## src/rtl/load_unit.sv

```systemverilog
// load_unit: RV32I load engine (LB/LH/LW/LBU/LHU).
// Takes one load at a time from execute, performs a single-beat word read on
// the data bus, aligns/extends the returned data and writes it through
// register-file write port 2. Exposes the in-flight destination so decode can
// stall on RAW hazards, and drops its own writeback when a younger instruction
// has already written the same register (WAW).
module load_unit #(
    parameter int unsigned ACK_TIMEOUT = 255
) (
    input  logic        clock,
    input  logic        reset_n,
    input  logic        load_valid,
    output logic        load_ready,
    input  logic [4:0]  load_rd,
    input  logic [31:0] load_address,
    input  logic [2:0]  load_funct3,
    output logic        mem_request,
    output logic [31:0] mem_address,
    input  logic        mem_ack,
    input  logic [31:0] mem_rdata,
    input  logic [4:0]  execute_write_address,
    output logic [4:0]  write_address,
    output logic [31:0] write_value,
    output logic        busy,
    output logic [4:0]  pending_rd,
    output logic        load_error
);

    localparam logic [1:0] IDLE      = 2'd0;
    localparam logic [1:0] REQUEST   = 2'd1;
    localparam logic [1:0] WRITEBACK = 2'd2;
    localparam logic [1:0] FAULT     = 2'd3;

    localparam logic [2:0] F3_LB  = 3'b000;
    localparam logic [2:0] F3_LH  = 3'b001;
    localparam logic [2:0] F3_LW  = 3'b010;
    localparam logic [2:0] F3_LBU = 3'b100;
    localparam logic [2:0] F3_LHU = 3'b101;

    logic [1:0]  state;
    logic [1:0]  state_next;
    logic [4:0]  rd_q;
    logic [31:0] addr_q;
    logic [2:0]  funct3_q;
    logic [31:0] data_q;
    logic        cancel_q;
    logic [31:0] timeout_q;

    logic        accept;
    logic        request_legal;
    logic        timeout_hit;
    logic        waw_hit;

    // A load is legal when its encoding exists and its address is naturally
    // aligned for its width; anything else is reported as a fault.
    function automatic logic is_legal(input logic [2:0] f3, input logic [1:0] off);
        logic ok;
        ok = 1'b0;
        case (f3)
            F3_LB, F3_LBU: ok = 1'b1;
            F3_LH, F3_LHU: ok = (off[0] == 1'b0);
            F3_LW:         ok = (off == 2'b00);
            default:       ok = 1'b0;
        endcase
        return ok;
    endfunction

    // Pick the addressed byte/halfword out of the bus word and extend it.
    function automatic logic [31:0] extract(input logic [2:0]  f3,
                                            input logic [1:0]  off,
                                            input logic [31:0] word);
        logic [7:0]  sel_byte;
        logic [15:0] sel_half;
        logic [31:0] result;
        case (off)
            2'd0:    sel_byte = word[7:0];
            2'd1:    sel_byte = word[15:8];
            2'd2:    sel_byte = word[23:16];
            default: sel_byte = word[31:24];
        endcase
        sel_half = off[1] ? word[31:16] : word[15:0];
        case (f3)
            F3_LB:   result = {{24{sel_byte[7]}}, sel_byte};
            F3_LBU:  result = {24'd0, sel_byte};
            F3_LH:   result = {{16{sel_half[15]}}, sel_half};
            F3_LHU:  result = {16'd0, sel_half};
            default: result = word;
        endcase
        return result;
    endfunction

    assign accept        = load_valid && (state == IDLE);
    assign request_legal = is_legal(load_funct3, load_address[1:0]);
    assign timeout_hit   = (ACK_TIMEOUT != 0) && (timeout_q == (ACK_TIMEOUT - 32'd1));
    assign waw_hit       = (state == REQUEST) && (rd_q != 5'd0) &&
                           (execute_write_address == rd_q);

    // Next-state selection for the load sequence.
    always_comb begin
        state_next = state;
        case (state)
            IDLE: begin
                if (accept) begin
                    state_next = request_legal ? REQUEST : FAULT;
                end
            end
            REQUEST: begin
                if (mem_ack) begin
                    state_next = WRITEBACK;
                end else if (timeout_hit) begin
                    state_next = FAULT;
                end
            end
            WRITEBACK: state_next = IDLE;
            default:   state_next = IDLE;
        endcase
    end

    // State register; reset abandons any load in flight.
    always_ff @(posedge clock) begin
        if (!reset_n) begin
            state <= IDLE;
        end else begin
            state <= state_next;
        end
    end

    // Latch the request fields on accept and the bus word on acknowledge.
    always_ff @(posedge clock) begin
        if (!reset_n) begin
            rd_q     <= 5'd0;
            addr_q   <= 32'd0;
            funct3_q <= 3'd0;
            data_q   <= 32'd0;
        end else begin
            if (accept) begin
                rd_q     <= load_rd;
                addr_q   <= load_address;
                funct3_q <= load_funct3;
            end
            if ((state == REQUEST) && mem_ack) begin
                data_q <= mem_rdata;
            end
        end
    end

    // WAW cancel: a port-1 write to our rd while we wait means a younger
    // instruction already owns that register. The accept-cycle write is
    // ignored because it comes from an older instruction.
    always_ff @(posedge clock) begin
        if (!reset_n) begin
            cancel_q <= 1'b0;
        end else if (accept) begin
            cancel_q <= 1'b0;
        end else if (waw_hit) begin
            cancel_q <= 1'b1;
        end
    end

    // Count REQUEST cycles without an acknowledge for the bus timeout.
    always_ff @(posedge clock) begin
        if (!reset_n) begin
            timeout_q <= 32'd0;
        end else if (accept) begin
            timeout_q <= 32'd0;
        end else if ((state == REQUEST) && !mem_ack) begin
            timeout_q <= timeout_q + 32'd1;
        end
    end

    // Outputs are decoded from the current state only.
    always_comb begin
        load_ready    = (state == IDLE);
        mem_request   = (state == REQUEST);
        mem_address   = 32'd0;
        write_address = 5'd0;
        write_value   = 32'd0;
        busy          = (state == REQUEST) || (state == WRITEBACK);
        pending_rd    = 5'd0;
        load_error    = (state == FAULT);
        if (state == REQUEST) begin
            mem_address = {addr_q[31:2], 2'b00};
        end
        if (state == WRITEBACK) begin
            write_address = cancel_q ? 5'd0 : rd_q;
            write_value   = extract(funct3_q, addr_q[1:0], data_q);
        end
        if (busy) begin
            pending_rd = rd_q;
        end
    end

endmodule

```

## config.mk

```make
export PLATFORM = asap7
export DESIGN_NAME = load_unit
export DESIGN_NICKNAME = d
export VERILOG_FILES = /design/src/rtl/load_unit.sv
export SDC_FILE = /design/constraint.sdc
export NUM_CORES = 1
export LEC_CHECK = 0
export BUFFER_PORTS_ARGS = -buffer_cell BUFx2_ASAP7_75t_R
export CAP_MARGIN = 40
export CORE_MARGIN = 2.5
export CORE_UTILIZATION = 45
export CORNER = TC
export DETAILED_ROUTE_END_ITERATION = 10
export PLACE_DENSITY = 0.7
export SYNTH_ARGS = -nofsm -noshare
export SYNTH_HDL_FRONTEND = slang
export SYNTH_SLANG_ARGS = --single-unit
```

## constraint.sdc

```tcl
# times in ps, capacitances in fF
create_clock -name clock -period 315 [get_ports clock]
set_clock_uncertainty 20 [all_clocks]
set_input_delay 31.5 -clock clock [delete_from_list [all_inputs] [get_ports clock]]
set_output_delay 31.5 -clock clock [all_outputs]
set_load 2 [all_outputs]
```

# [After elaboration in Yosys (flattened, before gate mapping)]
# Cells that the tools add are included.
[word_totals] wordCells=57 inputBits=81 reg_bits=107 output_inout_bits=78
[op_classes] n_reduce_logical=17 n_mux=14 eq_ne=16 add_sub_neg=1 n_bitwise=2
[ops] op="$pmux W32 S4" n=1
[ops] op="$mux W32" n=2
[ops] op="$add A32 B1 Y32 const B" n=1
[ops] op="$eq A32 B8 Y1 const B" n=1
[ops] op="$pmux W8 S3" n=1
[ops] op="$mux W16" n=1
[ops] op="$mux W5" n=3
[ops] op="$eq A3 B3 Y1 const B" n=4
[ops] op="$mux W2" n=4
[ops] op="$eq A2 B2 Y1 const B" n=3
[ops] op="$eq A3 B1 Y1 const B" n=2
[ops] op="$logic_not A2 Y1" n=3
[ops] op="$logic_not A3 Y1" n=2
[ops] op="$reduce_or A2 Y1" n=3
[ops] op="$eq A5 B5 Y1" n=1
[ops] op="$logic_and A1 B1 Y1" n=5
[ops] op="$reduce_bool A5 Y1" n=1
[ops] op="$eq A2 B1 Y1 const B" n=2
[ops] op="$pmux W2 S2" n=1
[ops] op="$eq A3 B2 Y1 const B" n=1
[ops] op="$ne A3 B1 Y1 const B" n=1
[ops] op="$pmux W1 S3" n=1
[ops] op="$ne A2 B1 Y1 const B" n=1
[ops] op="$not A1 Y1" n=2
[ops] op="3 further kinds" n=3

# [Logic depth before layout (Yosys ltp)]
# Gate-level depths: netlist of run 1.
[logic_depth] ltp_word=6 mapped_depth=7 mapped_depth_nobuf=5

# [Worst setup path after synthesis of run 1]
# Ideal clock, no wire load.
[synth_path] kind="register to register" startpoint="reg timeout_q[4]" endpoint="reg timeout_q[21]" slack_ps=-22.1 n_path_buf=0 required_ps=280.2 path_stages_with_launch=6 period_less_slack_ps=337.1 setup_time_ps=14.8 t_arrival_ps=302.3 cell_sequence="DFFHQNx1 -> OR4x2 -> OR5x1 -> OR5x1 -> XOR2x2 -> AND2x4"
[synth_via] elab_chain_len=1
[synth_rtl] element="start: declaration" line="47" source="logic [31:0] timeout_q;"
[synth_rtl] element="start signal: assignment" line="167" source="timeout_q <= timeout_q + 32'd1;"
[synth_rtl] element="$add A32 B1 Y32" line="167"
# No other way between the ends.
# A chain may end at the register's enable or synchronous reset.

# [Worst setup path after layout of run 1]
[layout_path] startpoint="reg addr_q[1]" endpoint="out write_value[23]"
[layout_via] elab_chain_len=4 word_cells_on_any_way=7 cone_classes="eq/ne (2); mux (4); reduce/logical (1)"
[layout_rtl] element="start: declaration" line="43" source="logic [31:0] addr_q;"
[layout_rtl] element="start signal: assignment" line="138" source="addr_q <= load_address;"
[layout_rtl] element="$eq A2 B2 Y1, or another cell as far along" line="75" source="case (off)"
[layout_rtl] element="$pmux W8 S3" line="75"
[layout_rtl] element="$pmux W32 S4 *" line="82" source="case (f3)"
[layout_rtl] element="$mux W32 *" line="184" source="if (state == WRITEBACK) begin"
[layout_rtl] element="end: declaration" line="23" source="output logic [31:0] write_value,"
# Every way passes the cells marked *; elsewhere a longest branch is shown, timed or not.

==> impl_metrics.ini, run 1 <==
[sta]
unrepaired_setup_endpoints_after_global_routing = yes
fmax_ghz = 2.77
timing.final.setup_violations = 38
slew_viol_final = 0
final_min_period_over_clock_period_pct = 115
max_slew.worst_pin.slew_ps = 68.9
hold_viol_final = 0
setup_tns_ps = -1347
hold_slack_ps = 3.70
period_minus_slack_ps = 362
post-route-worst-setup-slack_ps = -46.6
timing.max_slew.rel_slack_pct = 78.5

[status]
status = complete, but fails checks
violations_in_the_final_reports = negative setup slack

[die]
fp.dieH_um = 18.5
initial_utilization_pct = 46.1
die_width_um = 18.5
boundaryPins = 159
core_um2 = 177
design.die.area_um2 = 341
fp-row-count = 49

[drt]
routed_via_density = 6.76
route.m4.wl_um = 196
vias = 7455
detail_route.iter0.violations = 174
detailedRoute.firstPassIterationCount = 4
wl_per_cell_um = 2.16
detailroute.wirelength.m3_mm = 1.22
ant_nets = 0
detail_route.wirelength_mm = 2.39
drc_errors = 0
routedLengthm2_um = 823

[setup_path]
crit_chain = AND2x2 -> AOI21x1 -> AO32x1 -> OA21x2 -> OA21x2 -> BUFx6f
timing.critical_path.fanout_max = 8
critical-path-top-delay-family = compound AO/OA/AOI/OAI gates
cpMaxStageDelayCell = DFFHQNx1_ASAP7_75t_R
cp.buffers_inverters = 1
worst_ep_required_time_ps = 264
startpoint_kind_of_the_worst_setup_timing_path = flop
worst_setup_path_end_kind = output pin
cpPeakStageDelay_ps = 70
critical_path.most_common_cell = OA21x2_ASAP7_75t_R
arrival_ps = 310
timing.setup.critical_path_class = reg2out

[layout]
share_of_post_route_cells_with_drive_strength_above_1_pct = 61.3
fin_util_pct = 67.1
count_of_inserted_antenna_diode_cells = 0
num-fill-cells = 860
syn2layout_area_growth_pct = 45.6
layoutNonFillerInstCount = 1103
nNetsFinal = 1081

[power]
total_leakage_power_uw = 0.124
clock_power_share_pct = 26.9
p_switching_uw = 328
seq_power_share_pct = 43.6
internal_power_uw = 765
p_per_area_nw_per_um2 = 9190
power_frac_comb_pct = 29.4
p_sw_share_pct = 30.0
totalPowerFinal_uw = 1090
max-vdd-ir-drop_mv = 3.58

[synthesis]
netlist_instances = 627
synth-compound-area-share_pct = 21.4
dominant_combinational_cell_family_by_area_after_synthesis = simple AND/OR/NAND/NOR gates
synth_cell_type_count = 31
netlist_area_um2 = 81.7
synthesis.area_per_instance_um2 = 0.130
synth-seq-area-share_pct = 38.2
synthAdderAreaFrac_pct = 0
yosysTopAreaCell = DFFHQNx1_ASAP7_75t_R
yosysWarningCount = 1
post_synth_xor_area_fraction_pct = 3.73
post-synth-top-area-fraction_pct = 38.2
post_synth_and_or_nand_nor_area_fraction_pct = 31.3
synth_area_leaders = DFFHQNx1_ASAP7_75t_R (38%), OA211x2_ASAP7_75t_R (11%), NAND2x1_ASAP7_75t_R (9.4%), NOR2x1_ASAP7_75t_R (6.5%), BUFx2_ASAP7_75t_R (4.1%)
yosys_register_bits = 107

[clocking]
tritoncts = built
cts_buffer_depth = 2
ctsHtreeMaxLevel = 3
clockRootBuffer = BUFx4_ASAP7_75t_R
cts_clk_pin_slew_worst_paths_ps = 33
clock-sinks = 107
clock_latency_ps = 69
tritoncts.num_buffers = 9

[global_routing]
number_of_global_route_vias_before_repair = 7002
grt_pass1_wl_mm = 3.62
grt_max_degree = 56
globalRoute.totalOverflow = 0
grt_util_all_layers_pct = 8.12

[placement]
io_buffers = 156
gpl.final_weighted_congestion = 0.573
dpl.hpwl_mm = 1.69
placed_cells_incl_taps = 883

[run]
maxCapViolations = 0

[min_path]
hold_class = in2reg
## layout by cell type, fill, tap and decap left out, types with 15 or more instances in the layout
master / n
BUFx2_ASAP7_75t_R: 284
DFFHQNx1_ASAP7_75t_R: 106
NAND2x1_ASAP7_75t_R: 85
BUFx3_ASAP7_75t_R: 82
OA211x2_ASAP7_75t_R: 77
NOR2x1_ASAP7_75t_R: 60
BUFx6f_ASAP7_75t_R: 34
OA21x2_ASAP7_75t_R: 32
AND2x2_ASAP7_75t_R: 30
OR3x1_ASAP7_75t_R: 23
OR4x1_ASAP7_75t_R: 22
AND3x1_ASAP7_75t_R: 15
## cell usage after synthesis (all sizes together)
cell type / instances
NAND3: 1
XOR2: 14
AO22: 7
AND4: 5
OAI22: 13
BUF: 47
AND2: 33
NOR2: 61
AO21: 12
OA211: 77
AOI21: 4
TIELO: 1
XNOR2: 5
OR5: 12
OAI21: 8
OR4: 23
AND3: 18
OA21: 31
NOR3: 1
AND5: 3
AO32: 1
NAND2: 88
OR3: 24
DFFHQN: 107
INV: 20
OR2: 11
## worst paths after layout
path                                                  from                          to  slack [ps]  depth (start not counted)
worst min-delay path                      load_address[31]     addr_q[31]$_SDFFE_PN0P_           4                          4
worst max register to register   timeout_q[7]$_SDFFE_PP0P_  timeout_q[27]$_SDFFE_PP0P_          -2                          6
worst min register to register  timeout_q[31]$_SDFFE_PP0P_  timeout_q[31]$_SDFFE_PP0P_          51                          2
worst max-delay path                addr_q[1]$_SDFFE_PN0P_             write_value[23]         -47                          6
## per-layer routing
metal  global-route usage [%]  share of wire (%)
M2                       15.9                 34
M7                          0                  0
M4                       2.91                8.2
M3                       17.3                 51
M6                          0                  0
M5                       3.13                6.0
## tightest hold or removal path, cell delays in order
cell and delay (ps):
BUFx2_ASAP7_75t_R 15, BUFx2_ASAP7_75t_R 17, BUFx2_ASAP7_75t_R 17, OA211x2_ASAP7_75t_R 30
## sequential cells by signal, indices dropped and copies added (netlist names)
name	flops
state	2
addr_q	32
data_q	32
cancel_q	1
rd_q	5
timeout_q	32
funct3_q	3
## kinds of logic after synthesis
group | count (synthesis)
other cells | 1
compound gates | 153
xor+xnor | 19
simple gates | 280
buf+inv | 67
flops | 107
## power groups by stage
stage	clock [uW]	combinational, uW	sequential [uW]
2_1_floorplan	0	188	489
4_1_cts	295	306	477
6_report	294	322	477
5_1_grt	305	335	479
3_5_place_dp	0	243	494
3_3_place_gp	0	240	494
## layout make-up
type | count | area, um^2 | area share, %
Clock buffer | 13 | 2.20 | 1.85
Tie cell | 2 | 0.0875 | 0.0735
Clock inverter | 3 | 0.539 | 0.453
Sequential cell | 107 | 31.2 | 26.2
Timing Repair Buffer | 407 | 34.4 | 28.9
Inverter | 20 | 0.991 | 0.833
Multi-Input combinational cell | 453 | 46.7 | 39.3
Tap cell | 98 | 2.86 | 2.40
## repair_timing
item,CTS,global route
setup buffers,22,8
setup endpoints to repair,83,124
gates resized for setup,75,29
hold buffers,153,17
hold endpoints to repair,77,17
cloned,4,1
pin swaps,22,23
## metrics by stage
| step | instance area [um^2] | worst slack (ps) |
|---|---|---|
| global route | 119 | -58.7 |
| CTS | 116 | -48.4 |
| detailed placement | 97.5 | -16.2 |
| global placement | 97.5 | -11.5 |
| finish | 119 | -46.6 |
| floorplan | 81.8 | -22.0 |
Note: power is estimated with default switching activity, not from simulation.
==> run 2, diff against run 1 <==
--- a/config.mk
+++ b/config.mk
@@ -11,7 +11,7 @@
 export CORE_UTILIZATION = 45
 export CORNER = TC
 export DETAILED_ROUTE_END_ITERATION = 10
-export PLACE_DENSITY = 0.7
+export PLACE_DENSITY = 0.73
 export SYNTH_ARGS = -nofsm -noshare
 export SYNTH_HDL_FRONTEND = slang
 export SYNTH_SLANG_ARGS = --single-unit
==> constraint.sdc (replaced) <==
# times in ps, capacitances in fF
create_clock -name clock -period 300 [get_ports clock]
set_clock_uncertainty 20 [all_clocks]
set_input_delay 30 -clock clock [delete_from_list [all_inputs] [get_ports clock]]
set_output_delay 30 -clock clock [all_outputs]
set_load 2 [all_outputs]
==> run 2 against run 1 <==
  * The flow still finishes with violations (negative setup slack)
  * Sequential power rose by 6.3%
  * Register-to-register slack got worse by 12 ps
  * Clock power barely moved
  * Hold slack got worse by 1.8 ps
  * Critical path type unchanged
==> impl_metrics.ini, run 2 (same netlist as run 1, synthesis figures left out) <==
[status]
status = complete, but fails checks
violations_in_the_final_reports = negative setup slack

[layout]
largest_registers = addr_q: 32 flops, data_q: 32 flops, timeout_q: 32 flops
postLayoutCellArea_um2 = 126
syn2layout_area_growth_pct = 54.0
nNetsFinal = 1115
count_of_inserted_antenna_diode_cells = 0
layout.cells.most_common = BUFx2_ASAP7_75t_R
share_of_post_route_cells_with_drive_strength_above_1_pct = 65.2
mostFrequentLayoutCells = BUFx2_ASAP7_75t_R (279), DFFHQNx1_ASAP7_75t_R (107), BUFx3_ASAP7_75t_R (91)

[global_routing]
grt_pass1_wl_mm = 3.74
grt_max_degree = 67
grt_util_all_layers_pct = 8.47
number_of_global_route_vias_before_repair = 7181
globalRoute.totalOverflow = 0

[sta]
max_slew.worst_pin.slew_ps = 109
setup_tns_ps = -2857
post-route-worst-setup-slack_ps = -65.9
timing.final.setup_violations = 114
final_min_period_over_clock_period_pct = 122
hold_viol_final = 0
unrepaired_setup_endpoints_after_global_routing = yes
slew_viol_final = 0
hold_slack_ps = 1.95
period_minus_slack_ps = 366
fmax_ghz = 2.73
timing.max_slew.rel_slack_pct = 65.9

[placement]
gpl.final_weighted_congestion = 0.557
placed_cell_area_um2 = 98.7
dpl.hpwl_mm = 1.72
io_buffers = 156
preCtsSetupSlack_ps = -16.7

[drt]
detail_route.wirelength_mm = 2.59
detail_route.iter0.violations = 230
vias = 7748
drc_errors = 0
ant_nets = 0
routed_via_density = 6.81
detailedRoute.firstPassIterationCount = 4
wl_per_cell_um = 2.28

[setup_path]
cp.buffers_inverters = 1
worstSetupStartpoint = addr_q[1]$_SDFFE_PN0P_
critical-path-top-delay-family = compound AO/OA/AOI/OAI gates
startpoint_kind_of_the_worst_setup_timing_path = flop
cpPeakStageDelay_ps = 72
timing.critical_path.fanout_max = 8
critical_path.most_common_cell = OA21x2_ASAP7_75t_R
cpMaxStageDelayCell = DFFHQNx1_ASAP7_75t_R
worstReg2RegStart = state[0]$_SDFFE_PN0P_
worst_ep_required_time_ps = 250
worst_setup_path_end_kind = output pin
timing.setup.critical_path_class = reg2out
arrival_ps = 316
crit_chain = AND2x2 -> AOI21x1 -> AO32x1 -> OA21x2 -> OA21x2 -> BUFx6f

[min_path]
worst_hold_startpoint = mem_ack
hold_class = in2reg

[die]
core_um2 = 177
fp-row-count = 49
initial_utilization_pct = 46.1
boundaryPins = 159
design.die.area_um2 = 341
die_width_um = 18.5
fp.dieH_um = 18.5

[clocking]
tritoncts = built
clock-sinks = 107
clockRootBuffer = BUFx4_ASAP7_75t_R
cts_clk_pin_slew_worst_paths_ps = 35
clock_latency_ps = 70
cts_buffer_depth = 2
ctsHtreeMaxLevel = 3
tritoncts.num_buffers = 9

[power]
p_per_area_nw_per_um2 = 9340
max-vdd-ir-drop_mv = 3.76
totalPowerFinal_uw = 1180
total_leakage_power_uw = 0.137

[run]
maxCapViolations = 0
==> run 2: cell count changes in the layout (fill, tap and decap cells not counted), sizes merged <==
cell  change
BUF      +33
INV       +1
==> run 2: area by class of cell <==
type | count | area (um^2)
clock buffers | 12 | 2.00
flip-flops and latches | 107 | 31.2
well taps | 98 | 2.86
repair buffers | 441 | 39.4
fillers | 734 | 51.3
multi-input cells | 453 | 48.7
tie cells | 2 | 0.0875
inverters | 20 | 0.977
clock inverters | 4 | 0.612
==> run 2: worst register-to-register path: cells and delay by family, from the launching register on <==
family,cells,stage delay [ps]
buf+inv,5,121
simple gates,2,71
flops,1,64
compound gates,1,30
==> run 2: path summary, 6_finish.rpt <==
path / cells past startpoint / slack (ps) / end
setup reg to reg: 8 / -14 / addr_q[30]$_SDFFE_PN0P_
setup / recovery: 6 / -66 / write_value[18]
hold / removal: 4 / 2 / state[0]$_SDFFE_PN0P_
hold reg to reg: 2 / 49 / timeout_q[31]$_SDFFE_PP0P_
==> run 2: timing repair <==
action,in CTS,in global routing
hold buffers,151,38
endpoints found under the setup margin,89,105
setup buffers,24,11
gates resized for setup,151,41
gates cloned,5,0
pin swaps,37,18
hold endpoints to repair,77,38
==> run 2: stage by stage <==
stage / utilization [%] / std cells
global route: 71.1 / 1137
detailed placement: 55.7 / 896
floorplan: - / 628
CTS: 68.1 / 1092
finish: 71.1 / 1137
global placement: 55.7 / 896
==> run 2: where the power goes <==
part	internal (uW)	switching, uW
sequential	467	40.3
clock	143	152
combinational	201	173
==> run 2: metal layers <==
layer | wire [um] | share of wire, % | global-route usage [%]
M2 | 835 | 32 | 16.4
M3 | 1350 | 52 | 18.3
M4 | 237 | 9.1 | 2.77
M5 | 170 | 6.6 | 3.48
M6 | 0 | 0 | 0
M7 | 0 | 0 | 0
==> run 3, diff against run 2 <==
--- a/config.mk
+++ b/config.mk
@@ -5,13 +5,15 @@
 export SDC_FILE = /design/constraint.sdc
 export NUM_CORES = 1
 export LEC_CHECK = 0
+export ABC_AREA = 1
 export BUFFER_PORTS_ARGS = -buffer_cell BUFx2_ASAP7_75t_R
 export CAP_MARGIN = 40
 export CORE_MARGIN = 2.5
-export CORE_UTILIZATION = 45
+export CORE_UTILIZATION = 51
 export CORNER = TC
+export CTS_BUF_LIST = BUFx16f_ASAP7_75t_R
 export DETAILED_ROUTE_END_ITERATION = 10
-export PLACE_DENSITY = 0.73
+export PLACE_DENSITY = 0.79
 export SYNTH_ARGS = -nofsm -noshare
 export SYNTH_HDL_FRONTEND = slang
 export SYNTH_SLANG_ARGS = --single-unit
==> run 3 against run 2 <==
  * The flow still finishes with violations (negative setup slack)
  * Clock-buffer cell count decreased by 2
  * Sequential share of layout area rose by 0.56 points
  * Area after synthesis rose by 19%
  * Combinational power decreased by 8.8%
  * Flip-flop and latch count unchanged
  * Critical path depth grew 2
  * Die area increased by 3.5%
  * Critical path type unchanged
  * Critical endpoint is now write_value[16]
  * Largest cell class unchanged
==> impl_metrics.ini, run 3 <==
[status]
status = complete, but fails checks
violations_in_the_final_reports = negative setup slack

[power]
internal_power_uw = 877
power_frac_comb_pct = 27.4
p_switching_uw = 366
totalPowerFinal_uw = 1240
seq_power_share_pct = 39.8
clock_power_share_pct = 32.8
p_sw_share_pct = 29.5
total_leakage_power_uw = 0.119
max-vdd-ir-drop_mv = 4.56
p_per_area_nw_per_um2 = 10100

[layout]
syn2layout_area_growth_pct = 26.8
share_of_post_route_cells_with_drive_strength_above_1_pct = 46.2
layout.cells.most_common = BUFx2_ASAP7_75t_R
largest_registers = addr_q: 32 flops, data_q: 32 flops, timeout_q: 32 flops
fin_util_pct = 66.5
mostFrequentLayoutCells = BUFx2_ASAP7_75t_R (192), INVx1_ASAP7_75t_R (129), DFFHQNx1_ASAP7_75t_R (106)
count_of_inserted_antenna_diode_cells = 0
nNetsFinal = 1148

[global_routing]
grt_max_degree = 75
globalRoute.totalOverflow = 0
grt_util_all_layers_pct = 8.05
grt_pass1_wl_mm = 3.66
number_of_global_route_vias_before_repair = 7264

[die]
boundaryPins = 159
fp-row-count = 50
die_width_um = 18.8
design.die.area_um2 = 353
fp.dieH_um = 18.8
initial_utilization_pct = 52.5
core_um2 = 185

[setup_path]
cpMaxStageDelayCell = DFFHQNx2_ASAP7_75t_R
worst_setup_path_end_kind = output pin
cp_num_cells = 8
rr_worst_depth = 9
rr_endpoint = timeout_q[29]$_SDFFE_PP0P_
worstSetupStartpoint = addr_q[1]$_SDFFE_PN0P_
critical-path-top-delay-family = flip-flops
worstReg2RegStart = state[1]$_SDFFE_PN0P_
crit_chain = NAND2x1 -> OA21x2 -> INVx2 -> AND2x4 -> OAI21x1 -> BUFx6f -> AOI21x1 -> BUFx3
worst_ep_required_time_ps = 250
timing.critical_path.fanout_max = 8
setup.reg_to_reg.worst_slack_ps = 8
startpoint_kind_of_the_worst_setup_timing_path = flop
capture_point_of_the_worst_path = write_value[16]
arrival_ps = 280
cpPeakStageDelay_ps = 74
cp.buffers_inverters = 3
timing.setup.critical_path_class = reg2out

[clocking]
clock_latency_ps = 50
clock-sinks = 107
tritoncts = built
clockRootBuffer = BUFx16f_ASAP7_75t_R
cts_clk_pin_slew_worst_paths_ps = 13
tritoncts.num_buffers = 9
cts_buffer_depth = 2
ctsHtreeMaxLevel = 3

[sta]
timing.max_slew.rel_slack_pct = 71.6
timing.final.setup_violations = 32
max_slew.worst_pin.slew_ps = 90.9
period_minus_slack_ps = 330
hold_viol_final = 0
unrepaired_setup_endpoints_after_global_routing = yes
post-route-worst-setup-slack_ps = -30.4
fmax_ghz = 3.03
setup_tns_ps = -806
slew_viol_final = 0
final_min_period_over_clock_period_pct = 110

[synthesis]
synth-seq-area-share_pct = 32.1
dominant_combinational_cell_family_by_area_after_synthesis = simple AND/OR/NAND/NOR gates
synthesis.area_per_instance_um2 = 0.117
synthAdderAreaFrac_pct = 0
yosysWarningCount = 1
yosys_most_used_dff = DFFHQNx1_ASAP7_75t_R
post_synth_and_or_nand_nor_area_fraction_pct = 30.6
yosys_register_bits = 107
synth-compound-area-share_pct = 26.0
synth_top_cells_by_count = INVx1_ASAP7_75t_R (131), DFFHQNx1_ASAP7_75t_R (107), NAND2x1_ASAP7_75t_R (101)
post_synth_xor_area_fraction_pct = 0.660
netlist_area_um2 = 97.1
post-synth-top-area-fraction_pct = 32.1
asyncSetResetFlopFracSynth_pct = 0
netlist_instances = 830
synth_area_leaders = DFFHQNx1_ASAP7_75t_R (32%), OA21x2_ASAP7_75t_R (9.6%), NAND2x1_ASAP7_75t_R (9.1%), INVx1_ASAP7_75t_R (5.9%), NOR2x1_ASAP7_75t_R (5.5%)
synth_cell_type_count = 36
cell_with_the_most_instances_after_synthesis = INVx1_ASAP7_75t_R
yosysTopAreaCell = DFFHQNx1_ASAP7_75t_R

[placement]
gpl.final_weighted_congestion = 0.579
io_buffers = 156
dpl.hpwl_mm = 1.80

[run]
maxCapViolations = 0

[drt]
drc_errors = 0
detailedRoute.firstPassIterationCount = 4
wl_per_cell_um = 2.03
detail_route.iter0.violations = 116
vias = 7753
ant_nets = 0
routed_via_density = 6.62
detail_route.wirelength_mm = 2.38

[min_path]
hold_class = in2reg
-- run 3: changes by cell type after synthesis, sizes merged, moves of 11 or more --
cell   change
AND3      +36
NOR2      +11
INV      +120
OA211     -41
OAI22     -12
AOI21     +37
OR5       -12
NAND2     +16
OR4       -20
OA21      +60
OR3       -19
XOR2      -12
-- run 3: what timing repair did --
item	4_1_cts	5_1_grt
gates resized for setup	40	27
hold endpoints to repair	40	0
pin swaps	5	8
hold buffers	67	0
gates cloned	2	0
setup buffers	7	9
endpoints found under the setup margin	73	71
-- run 3: per-stage QoR --
stage          setup slack [ps]  hold slack [ps]  cells  instance area (um^2)
2_1_floorplan              13.8             20.8    831                  97.2
3_3_place_gp               6.89             37.4   1071                   111
3_5_place_dp               3.35             37.5   1071                   111
4_1_cts                   -32.8           0.0948   1163                   121
5_1_grt                   -41.0            0.149   1172                   123
6_report                  -30.4             2.23   1172                   123
-- run 3: logic make-up after synthesis --
family,after synthesis
xor gates and xnor gates,4
buffers and inverters,188
AOI/OAI and AO/OA,226
other,1
DFF,107
and+or+nand+nor,304
-- run 3: worst min-delay path by stage --
stage | slack (ps) | depth (start not counted) | end | from
final | 2 | 3 | rd_q[2]$_SDFFE_PN0P_ | load_rd[2]
after global routing | 0.1 | 3 | rd_q[2]$_SDFFE_PN0P_ | load_rd[2]
after CTS | 0.09 | 3 | addr_q[21]$_SDFFE_PN0P_ | load_address[21]
after detailed placement | 37 | 2 | addr_q[15]$_SDFFE_PN0P_ | load_address[15]
after global placement | 37 | 2 | addr_q[22]$_SDFFE_PN0P_ | load_address[22]
after floorplan | 21 | 1 | addr_q[0]$_SDFFE_PN0P_ | load_address[0]
-- run 3: final cells by class --
| class | instances | area, um^2 |
|---|---|---|
| clock inverters | 6 | 0.656 |
| fillers | 912 | 62.0 |
| multi-input cells | 534 | 56.1 |
| repair buffers | 273 | 22.6 |
| clock buffers | 10 | 3.21 |
| inverters | 140 | 6.34 |
| well taps | 100 | 2.92 |
| flip-flops and latches | 107 | 31.2 |
| tie cells | 2 | 0.0875 |
-- run 3: worst register-to-register path: cells and delay by family (launching register included) --
| kind | cells | stage delay, ps |
|---|---|---|
| and+or+nand+nor | 6 | 129 |
| DFF | 1 | 56 |
| buffers and inverters | 3 | 73 |
-- run 3: metal layers --
metal  track usage (%)  up-vias  routed length, um
M7                   0        -                  0
M6                   0        0                  0
M1                   -     3166                  -
M3                16.9      409               1180
M2                16.7     4055                833
M5                3.22        0                157
M4                2.26      123                204
-- run 3: power groups by stage --
stage,Combinational (uW),Clock [uW],Sequential [uW]
6_report,341,408,494
5_1_grt,357,422,495
4_1_cts,329,410,495
3_5_place_dp,299,0,507
3_3_place_gp,297,0,506
2_1_floorplan,241,0,504
